**config.mk**
```make
export PLATFORM = asap7
export DESIGN_NAME = controle_entrada
export DESIGN_NICKNAME = d
export VERILOG_FILES = /design/src/rtl/controle_entrada.sv
export SDC_FILE = /design/constraint.sdc
export NUM_CORES = 1
export LEC_CHECK = 0
export BUFFER_PORTS_ARGS = -buffer_cell BUFx2_ASAP7_75t_R
export CORE_UTILIZATION = 58
export CORNER = WC
export CTS_BUF_LIST = BUFx4_ASAP7_75t_R BUFx8_ASAP7_75t_R BUFx16f_ASAP7_75t_R
export CTS_CLUSTER_SIZE = 20
export DETAILED_ROUTE_END_ITERATION = 8
export PLACE_DENSITY = 0.92
export SETUP_SLACK_MARGIN = 15.0
export SYNTH_ARGS = -nofsm -noshare
export SYNTH_HDL_FRONTEND = slang
export SYNTH_SLANG_ARGS = --single-unit
```
**constraint.sdc**
```tcl
# times in ps, capacitances in fF
create_clock -name clock -period 720 [get_ports clock]
set_input_delay 72 -clock clock [delete_from_list [all_inputs] [get_ports clock]]
set_output_delay 72 -clock clock [all_outputs]
set_load 3 [all_outputs]
```
**src/rtl/controle_entrada.sv**
```systemverilog
// controle_entrada: operator input handshake for the processor's IN instruction.
// Synchronizes and debounces botaoIN, then captures chaves once per request.
// Ports:
//   clock, reset         - single clock, synchronous active-high reset
//   pedido               - processor waits for operator data (level)
//   botaoIN              - raw asynchronous bouncing push button
//   chaves               - operator switch data (LARGURA_CHAVES bits)
//   dado, valido         - captured switches (zero-extended) and its flag
//   status, liberar      - halt request level and one-cycle resume pulse
module controle_entrada #(
    parameter int DEBOUNCE_CICLOS = 16,
    parameter int LARGURA_CHAVES  = 16
) (
    input  logic                      clock,
    input  logic                      reset,
    input  logic                      pedido,
    input  logic                      botaoIN,
    input  logic [LARGURA_CHAVES-1:0] chaves,
    output logic [31:0]               dado,
    output logic                      valido,
    output logic                      status,
    output logic                      liberar
);

    typedef enum logic [2:0] {
        OCIOSO,
        AGUARDA_PRESS,
        AGUARDA_SOLTA,
        LIBERA,
        CONCLUIDO
    } estado_t;

    localparam logic [15:0] LIMITE = 16'(DEBOUNCE_CICLOS - 1);

    logic        sinc_a;
    logic        sinc_b;
    logic [15:0] contador;
    logic        filtrado;
    logic        filtrado_q;
    logic        press;

    estado_t     estado;
    estado_t     estado_n;
    logic [31:0] dado_n;
    logic        valido_n;

    // Synchronizer and debounce filter.
    always_ff @(posedge clock) begin
        if (reset) begin
            sinc_a     <= 1'b0;
            sinc_b     <= 1'b0;
            contador   <= '0;
            filtrado   <= 1'b0;
            filtrado_q <= 1'b0;
        end else begin
            sinc_a     <= botaoIN;
            sinc_b     <= sinc_a;
            filtrado_q <= filtrado;
            if (sinc_b == filtrado) begin
                contador <= '0;
            end else if (contador == LIMITE) begin
                filtrado <= ~filtrado;
                contador <= '0;
            end else begin
                contador <= contador + 16'd1;
            end
        end
    end

    // Press is the single cycle right after the filtered level rose; a
    // button already held when AGUARDA_PRESS is entered never produces it.
    assign press = filtrado & ~filtrado_q;

    always_ff @(posedge clock) begin
        if (reset) begin
            estado  <= OCIOSO;
            dado    <= '0;
            valido  <= 1'b0;
            status  <= 1'b0;
            liberar <= 1'b0;
        end else begin
            estado  <= estado_n;
            dado    <= dado_n;
            valido  <= valido_n;
            // Outputs are registered from the next state so they line up
            // with the state they describe.
            status  <= (estado_n == AGUARDA_PRESS) ||
                       (estado_n == AGUARDA_SOLTA);
            liberar <= (estado_n == LIBERA);
        end
    end

    always_comb begin
        estado_n = estado;
        dado_n   = dado;
        valido_n = valido;
        unique case (estado)
            OCIOSO: begin
                if (pedido) begin
                    estado_n = AGUARDA_PRESS;
                    valido_n = 1'b0;
                end
            end
            AGUARDA_PRESS: begin
                if (!pedido) begin
                    estado_n = OCIOSO;
                end else if (press) begin
                    estado_n = AGUARDA_SOLTA;
                    dado_n   = 32'(chaves);
                    valido_n = 1'b1;
                end
            end
            AGUARDA_SOLTA: begin
                if (!filtrado) begin
                    estado_n = LIBERA;
                end
            end
            LIBERA: begin
                estado_n = CONCLUIDO;
            end
            CONCLUIDO: begin
                if (!pedido) begin
                    estado_n = OCIOSO;
                end
            end
            default: begin
                estado_n = OCIOSO;
            end
        endcase
    end

endmodule

```
**Yosys cells after proc, flatten, opt, wreduce, memory -nomap -nowiden**

Cells that the tools add are included.

- Input bits: 20
- Output and inout port bits: 35
- Register bits: 42
- Logic and storage cells: 44

- Eq/ne operators: 12
- $add $sub $neg: 1
- Multiplexer cells: 10
- Reduce and logical (&&, ||, !) cells: 7
- Bitwise operators: 4

Operators by type and width:

| kind | number |
|---|---|
| adder 16 x 1 -> 16 bit, second input constant | 1 |
| equality test 16 x 4 -> 1 bit, second input constant | 1 |
| two-way mux 3 bit | 5 |
| one-hot mux 3 bit (5 select lines) | 1 |
| equality test 3 x 2 -> 1 bit, second input constant | 4 |
| equality test 3 x 1 -> 1 bit, second input constant | 2 |
| != test 2 bit, second input constant | 3 |
| AND reduction 4 bit | 1 |
| equality test 3 bit, second input constant | 1 |
| zero test 3 bit | 1 |
| two-way mux 1 bit | 3 |
| inverter 1 bit | 3 |
| AND reduction 3 bit | 1 |
| OR reduction 3 bit | 1 |
| one-hot mux 1 bit (2 select lines) | 1 |
| AND reduction 2 bit | 1 |
| nonzero test 2 bit | 1 |
| AND 1 bit | 1 |
| equality test 1 bit | 1 |
| logical OR 1 bit | 1 |

**Depth between registers and ports, before layout**

Gate-level depths: netlist of run 1.

- Depth in word-level cells: 7
- Gate-level depth with buffers: 7
- Mapped depth without buffers: 4

**Worst setup path before layout of run 1**

OpenSTA, ideal clock, no wires.

- Path type: flip-flop to flip-flop
- From: register estado[1]
- To: register dado[14]
- Library setup time: 27.3 ps
- Path buffers: 3
- Stages on the path, launching flop included: 8
- Arrival time: 352.9 ps
- Slack: 339.8 ps
- Required time: 692.7 ps
- Cell sequence: DFFHQNx1 > NAND2x1 > OR5x1 > BUFx6f > BUFx6f > NAND2x1 > OA211x2 > BUFx3

- Cells in the longest elaborated chain, start to end: 2

RTL lines:

| item | line | RTL |
|---|---|---|
| start: declaration | 42 | `estado_t estado;` |
| start signal: assignment | 82 | `estado <= estado_n;` |
| equality test 3 x 1 -> 1 bit | 97 | `unique case (estado)` |
| AND reduction 3 bit (no line) | -- |  |
| end signal: assignment | 83 | `dado <= dado_n;` |
| end: declaration | 19 | `output logic [31:0] dado,` |

No other way between the ends.
A chain may end at the register's enable or synchronous reset.

**Worst setup path after layout of run 1**

Ends and elaborated chain as after synthesis.

==> results of run 1 <==
## state kept, by name, summed over array words and instances, names as in the netlist
register    cells
valido          1
dado           16
filtrado_q      1
estado          3
sinc_a          1
contador       16
filtrado        1
liberar         1
status          1
sinc_b          1
## through the flow
stage                      util  hold slack (ps)  total power [uW]
after floorplan               -             71.3              61.5
after global placement    0.608             71.8              61.6
after detailed placement  0.608             72.1              61.6
after CTS                 0.624             15.1              91.8
after global routing      0.624             13.3              93.8
final                     0.624             17.4              91.5
## cells by family after synthesis
family          Yosys count
buf+inv                  74
simple gates             67
flops                    42
compound gates           32
xor+xnor                  7
other cells               1
## per-layer routing
metal	wire, um	global-route usage	vias up
M7	0	0	-
M6	0	0	0
M5	28	0.0376	0
M4	43	0.0288	31
M3	188	0.119	89
M2	162	0.146	909
M1	-	-	713
## placed cells by master, fill, tap and decap left out, types with 2 or more instances in the layout
cell type | synthesis | routed
BUFx4 | 0 | 5
OR3x1 | 10 | 10
AOI21x1 | 2 | 2
NAND2x1 | 20 | 20
XOR2x2 | 4 | 4
OA21x2 | 3 | 3
BUFx2 | 20 | 39
AND2x2 | 6 | 6
AND3x2 | 2 | 2
AND3x1 | 7 | 7
OR4x1 | 2 | 2
XNOR2x2 | 3 | 3
OAI21x1 | 6 | 6
DFFHQNx1 | 42 | 42
INVx3 | 0 | 2
TIELOx1 | 1 | 16
NOR3x1 | 2 | 2
OA211x2 | 18 | 18
INVx1 | 29 | 29
AO21x1 | 2 | 2
AND4x1 | 5 | 5
NOR2x1 | 3 | 3
OR4x2 | 3 | 3
## critical path, delay by kind of cell (launching register included)
family	cells	cell delay, ps
buf+inv	1	96
flops	1	113
compound gates	1	45
simple gates	3	147
## power groups by stage
stage,combinational [uW],clock (uW),sequential (uW)
after floorplan,4.75,0,56.8
after global placement,4.76,0,56.9
after detailed placement,4.76,0,56.9
after CTS,4.77,32.4,54.6
after global routing,5.08,34.2,54.6
final,4.80,32.0,54.6
## path summary, 6_finish.rpt
kind                            startpoint       end  cells past startpoint
worst max-delay path             estado[1]  dado[14]                      5
worst min-delay path               botaoIN    sinc_a                      2
worst max register to register   estado[1]  dado[14]                      5
worst min register to register      sinc_a    sinc_b                      1
## area by class of cell
type                       count  area, um^2  share of cell area
tap                           52        1.52              0.0489
clock buffer                   6       0.685              0.0221
clock inverter                 2       0.146             0.00470
timing repair buffer          39        2.84              0.0917
sequential                    42        12.2               0.395
inverter                      29        1.27              0.0409
multi-input combinational    106        11.6               0.374
tie                           16       0.700              0.0226
==> results.json, run 1 <==
{
  "leakage_uw": 0.409,
  "synth_flop_cell": "DFFHQNx1",
  "synthesis.instances": 223,
  "clk-insertion-delay-late_ps": 82,
  "drt_iter0_drc": 23,
  "synth_most_common_cell": "DFFHQNx1",
  "hold_violations": 0,
  "synth-compound-area-share": 0.126,
  "holdCritPathClass": "input pin to flip-flop",
  "dpl.cell_count": 284,
  "worstPathArrival_ps": 488,
  "synth.lib_cells_used.distinct": 33,
  "placement.io_buffers": 38,
  "maximum_vdd_ir_drop_mv": 0.659,
  "detail_route.drc_violations": 0,
  "max-cap-violations": 0,
  "crit_path_class": "flip-flop to flip-flop",
  "report.final.slew_viol_count": 0,
  "grt_pass1_wl_um": 689,
  "cp_common_cell": "NAND2x1",
  "synth_fa_ha_area_frac": 0,
  "cts_post_setup_buffers_inserted": 0,
  "die_w_um": 9.12,
  "die-area_um2": 83.1,
  "totalNegativeSetupSlack_ps": 0,
  "rsz0062_at_grt": "false",
  "cp_cell_sequence": "NAND2x1, OR5x1, BUFx2, NAND2x1, OA211x2",
  "avgViaCountPerCell": 5.97,
  "ctsHoldBuffers": 0,
  "gp_routability_congestion": 0.485,
  "dr_total_vias": 1742,
  "synthesis.area_per_instance_um2": 0.132,
  "finish.cell_count_without_fillers": 292,
  "combinationalPowerShare": 0.052,
  "finClkSkew_ps": 5.29,
  "synth_commonest_cells": "DFFHQNx1 (42), INVx1 (29), BUFx2 (20), NAND2x1 (20), OA211x2 (18)",
  "numCtsBuffers": 5,
  "timing.fmax_ghz": 2.35,
  "die_h_um": 9.12,
  "top_level_ports": 55,
  "worst-endpoint-required_ps": 782,
  "ant_nets": 0,
  "final.fill_count": 256,
  "area.growth.synth_to_final_pct": 5.61,
  "nNetsFinal": 259,
  "setup-violations-final": 0,
  "floorplan.core_area_um2": 49.7,
  "wl_um": 423,
  "gr-total-overflow": 0,
  "ys_seq_elements": 42,
  "netlist_top_cells_area": "DFFHQNx1 (42%), OA211x2 (7.1%), NAND2x1 (6.0%), BUFx3 (5.1%), BUFx2 (5.0%)",
  "sw_frac_of_total": 0.227,
  "drt_first_pass_iters": 3,
  "insertedDiodeCount": 0,
  "cts-resized-gates": 0,
  "net-switching-power_uw": 20.8,
  "synthXorXnorAreaFrac": 0.0382,
  "powerDensity_mw_per_mm2": 2950,
  "preCtsSetupSlack_ps": 300,
  "cell_internal_pwr_uw": 70.3,
  "critical_path.max_stage_delay_ps": 113,
  "post_synth_and_or_nand_nor_area_fraction": 0.231,
  "worst-slew-pin-transition_ps": 211,
  "reg2reg_setup_slack_ps": 294,
  "start_kind": "flip-flop",
  "main_combinational_cell_family_by_area_after_synthesis": "simple AND/OR/NAND/NOR gates",
  "finalInstanceArea_um2": 31.0,
  "worst_path_max_delay_cell": "DFFHQNx1",
  "initial_utilization": 0.591,
  "grt_max_degree": 35,
  "cts-root-buf": "BUFx4",
  "worst_setup_path_end_kind": "flip-flop",
  "synth.largest_area_cell": "DFFHQNx1",
  "post-synth-top-area-fraction": 0.417,
  "clkSinkCount": 42,
  "share_of_layout_cells_above_drive_strength_1": 0.379,
  "slew_headroom": 0.340,
  "run_status": "complete, no violations",
  "cts_tree": "done",
  "htree_num_levels": 2,
  "clk_pin_slew_ps": 35,
  "place_area_um2": 30.2,
  "synthesis.area_um2": 29.4,
  "clkPwrFrac": 0.350,
  "grt_use_total": 0.0671,
  "clockBufferDepth": 2,
  "ys_warn_count": 1,
  "synth_seq_area_share": 0.417,
  "wl_per_cell_um": 1.45,
  "final.setup.worst_slack_ps": 294,
  "detailedPlacementHpwl_um": 318,
  "postSynth.asyncResetShare": 0,
  "p_seq_frac": 0.597,
  "crit_fanout": 34,
  "layout_worst_path_cycle_share": 0.592,
  "grt_pass1_vias": 1637,
  "final.min_clock_period_ps": 426,
  "fp_rows": 26
}
Note: power is estimated with default switching activity, not from simulation.
==> run 2: changes to the inputs <==
ABC_AREA = 1   (was default)
CORE_UTILIZATION = 49   (was 58)
PLACE_DENSITY = 0.83   (was 0.92)
clock period = 390 ps   (was 720 ps; I/O delays follow)
==> run 2 against run 1 <==
Clock skew down 0.75 ps; critical endpoint is now contador[7]; largest power group unchanged; critical path depth up 1; sequential share of layout area down 6.4 points; power up 100%; global-route usage down 0.40 points; sequential power up 85%; count of clock-buffer cells in the layout up 1; via count up 12%; first-iteration DRC count unchanged; critical path type unchanged.
==> results.json, run 2 <==
{
  "ant_nets": 0,
  "worst-slew-pin-transition_ps": 122,
  "drt_first_pass_iters": 3,
  "post-synth-top-area-fraction": 0.401,
  "numCtsBuffers": 5,
  "start_kind": "flip-flop",
  "synthesis.area_per_instance_um2": 0.127,
  "synthesis.area_um2": 30.6,
  "clk_pin_slew_ps": 37,
  "cts_tree": "done",
  "worst_path_max_delay_cell": "DFFHQNx1",
  "clockBufferDepth": 2,
  "ys_warn_count": 1,
  "cp_common_cell": "NOR2x1",
  "detail_route.drc_violations": 0,
  "detailedPlacementHpwl_um": 358,
  "crit_path_class": "flip-flop to flip-flop",
  "wl_um": 475,
  "route.layer.m2.wl_um": 176,
  "postSynth.asyncResetShare": 0,
  "netlist_top_cells_area": "DFFHQNx1 (40%), AOI21x1 (9.9%), OAI21x1 (8.0%), NOR2x1 (5.7%), NAND2x1 (5.4%)",
  "wl_per_cell_um": 1.31,
  "initial_utilization": 0.516,
  "reg2regPathDepth": 6,
  "gr-total-overflow": 0,
  "grt_pass1_vias": 1966,
  "die-area_um2": 98.0,
  "area.growth.synth_to_final_pct": 21.0,
  "timing.hold.ws_ps": 7.87,
  "finalInstanceArea_um2": 37.0,
  "dr_total_vias": 1957,
  "synth_most_common_cell": "DFFHQNx1",
  "layout_common_cells": "BUFx2 (62), DFFHQNx1 (42), INVx1 (37), AOI21x1 (26), OAI21x1 (21)",
  "insertedDiodeCount": 0,
  "utilization": 0.625,
  "drt_iter0_drc": 23,
  "synth_seq_area_share": 0.401,
  "biggestRegsByFlops": "contador x16, dado x16, estado x3",
  "synth_flop_cell": "DFFHQNx1",
  "total_power_uw": 186,
  "synth_commonest_cells": "DFFHQNx1 (42), INVx1 (37), AOI21x1 (26), BUFx2 (21), OAI21x1 (21)",
  "die_h_um": 9.90,
  "setup-violations-final": 0,
  "layout.cells.most_common": "BUFx2",
  "floorplan.core_area_um2": 59.2,
  "place_area_um2": 34.4,
  "die_w_um": 9.90,
  "synthesis.instances": 241,
  "share_of_layout_cells_above_drive_strength_1": 0.333,
  "maximum_vdd_ir_drop_mv": 1.49,
  "worst-endpoint-required_ps": 450,
  "powerDensity_mw_per_mm2": 5040,
  "fp_rows": 28,
  "placement.io_buffers": 38,
  "cts-root-buf": "BUFx4",
  "synth.largest_area_cell": "DFFHQNx1",
  "worst_setup_path_end_kind": "flip-flop",
  "gp_routability_congestion": 0.524,
  "grt_pass1_wl_um": 807,
  "htree_num_levels": 2,
  "hold_path_depth": 3,
  "run_status": "complete, no violations",
  "hold_violations": 0,
  "rsz0062_at_grt": "false",
  "final.min_clock_period_ps": 357,
  "slew_headroom": 0.620,
  "layout_worst_path_cycle_share": 0.916,
  "cp_cell_sequence": "NOR2x2, BUFx2, NAND3x1, NOR2x1, XOR2x2, NOR2x1",
  "synth.lib_cells_used.distinct": 24,
  "report.final.slew_viol_count": 0,
  "clkSinkCount": 42,
  "timing.fmax_ghz": 2.80,
  "crit_fanout": 4,
  "nNetsFinal": 325,
  "detailroute.wirelength.m4_um": 51,
  "avgViaCountPerCell": 5.41,
  "worstPathArrival_ps": 417,
  "m3RoutedLength_um": 225,
  "critical_path.max_stage_delay_ps": 109,
  "max-cap-violations": 0,
  "clk-insertion-delay-late_ps": 80,
  "top_level_ports": 55,
  "leakage_uw": 0.456,
  "holdCritPathClass": "input pin to flip-flop",
  "ys_seq_elements": 42,
  "grt_max_degree": 21,
  "totalNegativeSetupSlack_ps": 0,
  "grt_use_total": 0.0632,
  "finClkSkew_ps": 4.55
}
run 2: cell count changes after synthesis, sizes merged, moves of 5 or more:
cell	previous run	this run
INV	29	40
OAI21	6	21
OR4	5	0
NAND3	0	6
AND4	5	0
BUF	45	24
OA211	18	1
OR3	10	0
AOI21	2	26
NOR2	3	24
run 2: worst paths after layout:
check                    from           to  slack, ps
setup / recovery  contador[0]  contador[7]         33
hold / removal          reset       valido          8
setup reg to reg  contador[0]  contador[7]         33
hold reg to reg        sinc_a       sinc_b         73
run 2: kinds of logic after synthesis:
family | count (synthesis) | synth area share
flops | 42 | 0.401
buf+inv | 64 | 0.124
xor+xnor | 4 | 0.0210
other cells | 1 | 0.00143
simple gates | 73 | 0.242
compound gates | 57 | 0.210
run 2: worst max-delay path: cells and delay by family (launching register included):
kind | cells | cell delay (ps)
XOR/XNOR | 1 | 49
buffers and inverters | 1 | 47
flip-flops | 1 | 109
AND/OR/NAND/NOR | 4 | 131
run 2: repair_timing:
item	CTS	global route
hold endpoints to repair	22	0
setup endpoints to repair	0	1
hold buffers	18	0
setup buffers	0	2
gates resized for setup	0	1
run 2: layout make-up:
| cell class | instances | area, um^2 |
|---|---|---|
| clock inverters | 1 | 0.0583 |
| multi-input cells | 134 | 14.5 |
| inverters | 40 | 1.82 |
| repair buffers | 66 | 4.99 |
| fillers | 301 | 22.2 |
| clock buffers | 7 | 1.01 |
| well taps | 56 | 1.63 |
| tie cells | 16 | 0.700 |
| flip-flops and latches | 42 | 12.2 |
run 2: power breakdown:
| group | internal (uW) | switching (uW) |
|---|---|---|
| logic | 5.98 | 8.16 |
| clock network | 38.9 | 32.3 |
| registers | 100 | 0.357 |
run 2: layer usage:
layer / GRT usage / vias up / share of wire
M1: - / 845 / -
M3: 0.125 / 99 / 0.47
M2: 0.121 / 983 / 0.37
M5: 0.0258 / 0 / 0.046
M4: 0.0393 / 30 / 0.11
M6: 0 / 0 / 0
M7: 0 / - / 0
run 2: per-stage QoR:
step	worst slack [ps]	instances
2_1_floorplan	15.6	256
3_3_place_gp	35.0	334
3_5_place_dp	21.4	334
4_1_cts	19.5	360
5_1_grt	23.2	362
6_report	32.8	362
==> run 3: changes to the inputs <==
CORE_UTILIZATION = 44   (was 49)
PLACE_DENSITY = 0.71   (was 0.83)
==> run 3 against run 2 <==
Clock power decreased by 15%; non-clock buffer count decreased by 2; maximum frequency decreased by 1.7%; highest routed layer unchanged; largest cell class unchanged.
==> results.json, run 3 (synthesis results as in run 2) <==
{
  "slew_headroom": 0.585,
  "maximum_vdd_ir_drop_mv": 1.52,
  "worstPathArrival_ps": 423,
  "clk_pin_slew_ps": 34,
  "htree_num_levels": 2,
  "drt_iter0_drc": 28,
  "worst-slew-pin-transition_ps": 133,
  "route.layer.m2.wl_um": 174,
  "crit_fanout": 14,
  "worst_path_max_delay_cell": "DFFHQNx1",
  "fp_rows": 30,
  "final.fill_count": 351,
  "place_area_um2": 34.5,
  "insertedDiodeCount": 0,
  "die_h_um": 10.3,
  "crit_path_class": "flip-flop to flip-flop",
  "die_w_um": 10.3,
  "detailroute.wirelength.m4_um": 48,
  "hold_violations": 0,
  "clk-insertion-delay-late_ps": 80,
  "final.min_clock_period_ps": 364,
  "top_level_ports": 55,
  "initial_utilization": 0.457,
  "totalNegativeSetupSlack_ps": 0,
  "grt_max_degree": 25,
  "grt_pass1_wl_um": 815,
  "layout.cells.most_common": "BUFx2",
  "m3RoutedLength_um": 210,
  "detailedPlacementHpwl_um": 357,
  "clockBufferDepth": 2,
  "layout_common_cells": "BUFx2 (61), DFFHQNx1 (42), INVx1 (37), AOI21x1 (26), OAI21x1 (21)",
  "detail_route.drc_violations": 0,
  "max-cap-violations": 0,
  "numCtsBuffers": 5,
  "cp_cell_sequence": "NOR2x1, NAND2x2, NOR2x2, INVx4, OAI21x1, BUFx6f, AOI21x1",
  "ant_nets": 0,
  "finClkSkew_ps": 4.58,
  "wl_per_cell_um": 1.26,
  "gr-total-overflow": 0,
  "rsz0062_at_grt": "true",
  "drt_first_pass_iters": 2,
  "timing.hold.ws_ps": 9.84,
  "area.growth.synth_to_final_pct": 20.0,
  "clkSinkCount": 42,
  "share_of_layout_cells_above_drive_strength_1": 0.329,
  "leakage_uw": 0.445,
  "finish.cell_count_without_fillers": 364,
  "wl_um": 457,
  "layout_worst_path_cycle_share": 0.932,
  "avgViaCountPerCell": 5.26,
  "start_kind": "flip-flop",
  "finalInstanceArea_um2": 36.7,
  "timing.fmax_ghz": 2.75,
  "critical_path.max_stage_delay_ps": 98,
  "placement.io_buffers": 38,
  "worst-endpoint-required_ps": 450,
  "report.final.slew_viol_count": 0,
  "die-area_um2": 107,
  "dr_total_vias": 1914,
  "nNetsFinal": 323,
  "gp_routability_congestion": 0.539,
  "dpl.cell_count": 338,
  "biggestRegsByFlops": "contador x16, dado x16, estado x3",
  "holdCritPathClass": "input pin to flip-flop",
  "setup-violations-final": 0,
  "run_status": "complete, no violations",
  "cts-root-buf": "BUFx4",
  "grt_use_total": 0.0575,
  "cts_tree": "done",
  "grt_pass1_vias": 2039,
  "worst_setup_path_end_kind": "flip-flop",
  "powerDensity_mw_per_mm2": 4770,
  "floorplan.core_area_um2": 66.9
}
-- run 3: cell count changes in the layout (fill, tap and decap cells not counted), sizes merged --
cell  before  now
BUF       73   71
-- run 3: final timing paths --
check | startpoint | endpoint | slack, ps | depth (start not counted)
worst min-delay path | reset | estado[0] | 10 | 3
worst min register to register | sinc_a | sinc_b | 71 | 1
worst max-delay path | contador[2] | contador[10] | 26 | 7
worst max register to register | contador[2] | contador[10] | 26 | 7
-- run 3: metrics by stage --
stage / total power (uW) / util / setup WS (ps)
floorplan: 116 / - / 15.6
global placement: 117 / 0.515 / 34.2
detailed placement: 117 / 0.515 / 26.3
CTS: 176 / 0.547 / 25.7
global route: 180 / 0.548 / 13.3
finish: 175 / 0.548 / 26.5
-- run 3: critical path: cells and delay by family (launching register included) --
family	cells	cell delay, ps
buffers and inverters	2	64
and+or+nand+nor	3	136
AOI/OAI and AO/OA	2	41
DFF	1	98
-- run 3: what timing repair did --
action                     CTS  global route
setup endpoints to repair    0             1
gates resized for setup      0             1
hold endpoints to repair    22             0
setup buffers                0             0
hold buffers                18             0
-- run 3: layout make-up --
class	count	area, um^2	area share
inverter	40	1.82	0.0497
multi-input combinational	134	14.5	0.396
timing repair buffer	64	4.80	0.131
tap	60	1.75	0.0477
clock inverter	1	0.0583	0.00159
tie	16	0.700	0.0191
clock buffer	7	0.787	0.0215
sequential	42	12.2	0.334
-- run 3: metal layers --
layer / track usage / vias up / share of wire
M2: 0.112 / 967 / 0.38
M3: 0.108 / 76 / 0.46
M1: - / 841 / -
M4: 0.0371 / 30 / 0.11
M5: 0.0265 / 0 / 0.050
M6: 0 / 0 / 0
M7: 0 / - / 0
-- run 3: where the power goes --
part | total, uW | switching, uW | internal (uW)
Combinational | 14.4 | 8.09 | 5.99
Sequential | 101 | 0.351 | 100
Clock | 60.1 | 31.2 | 28.9
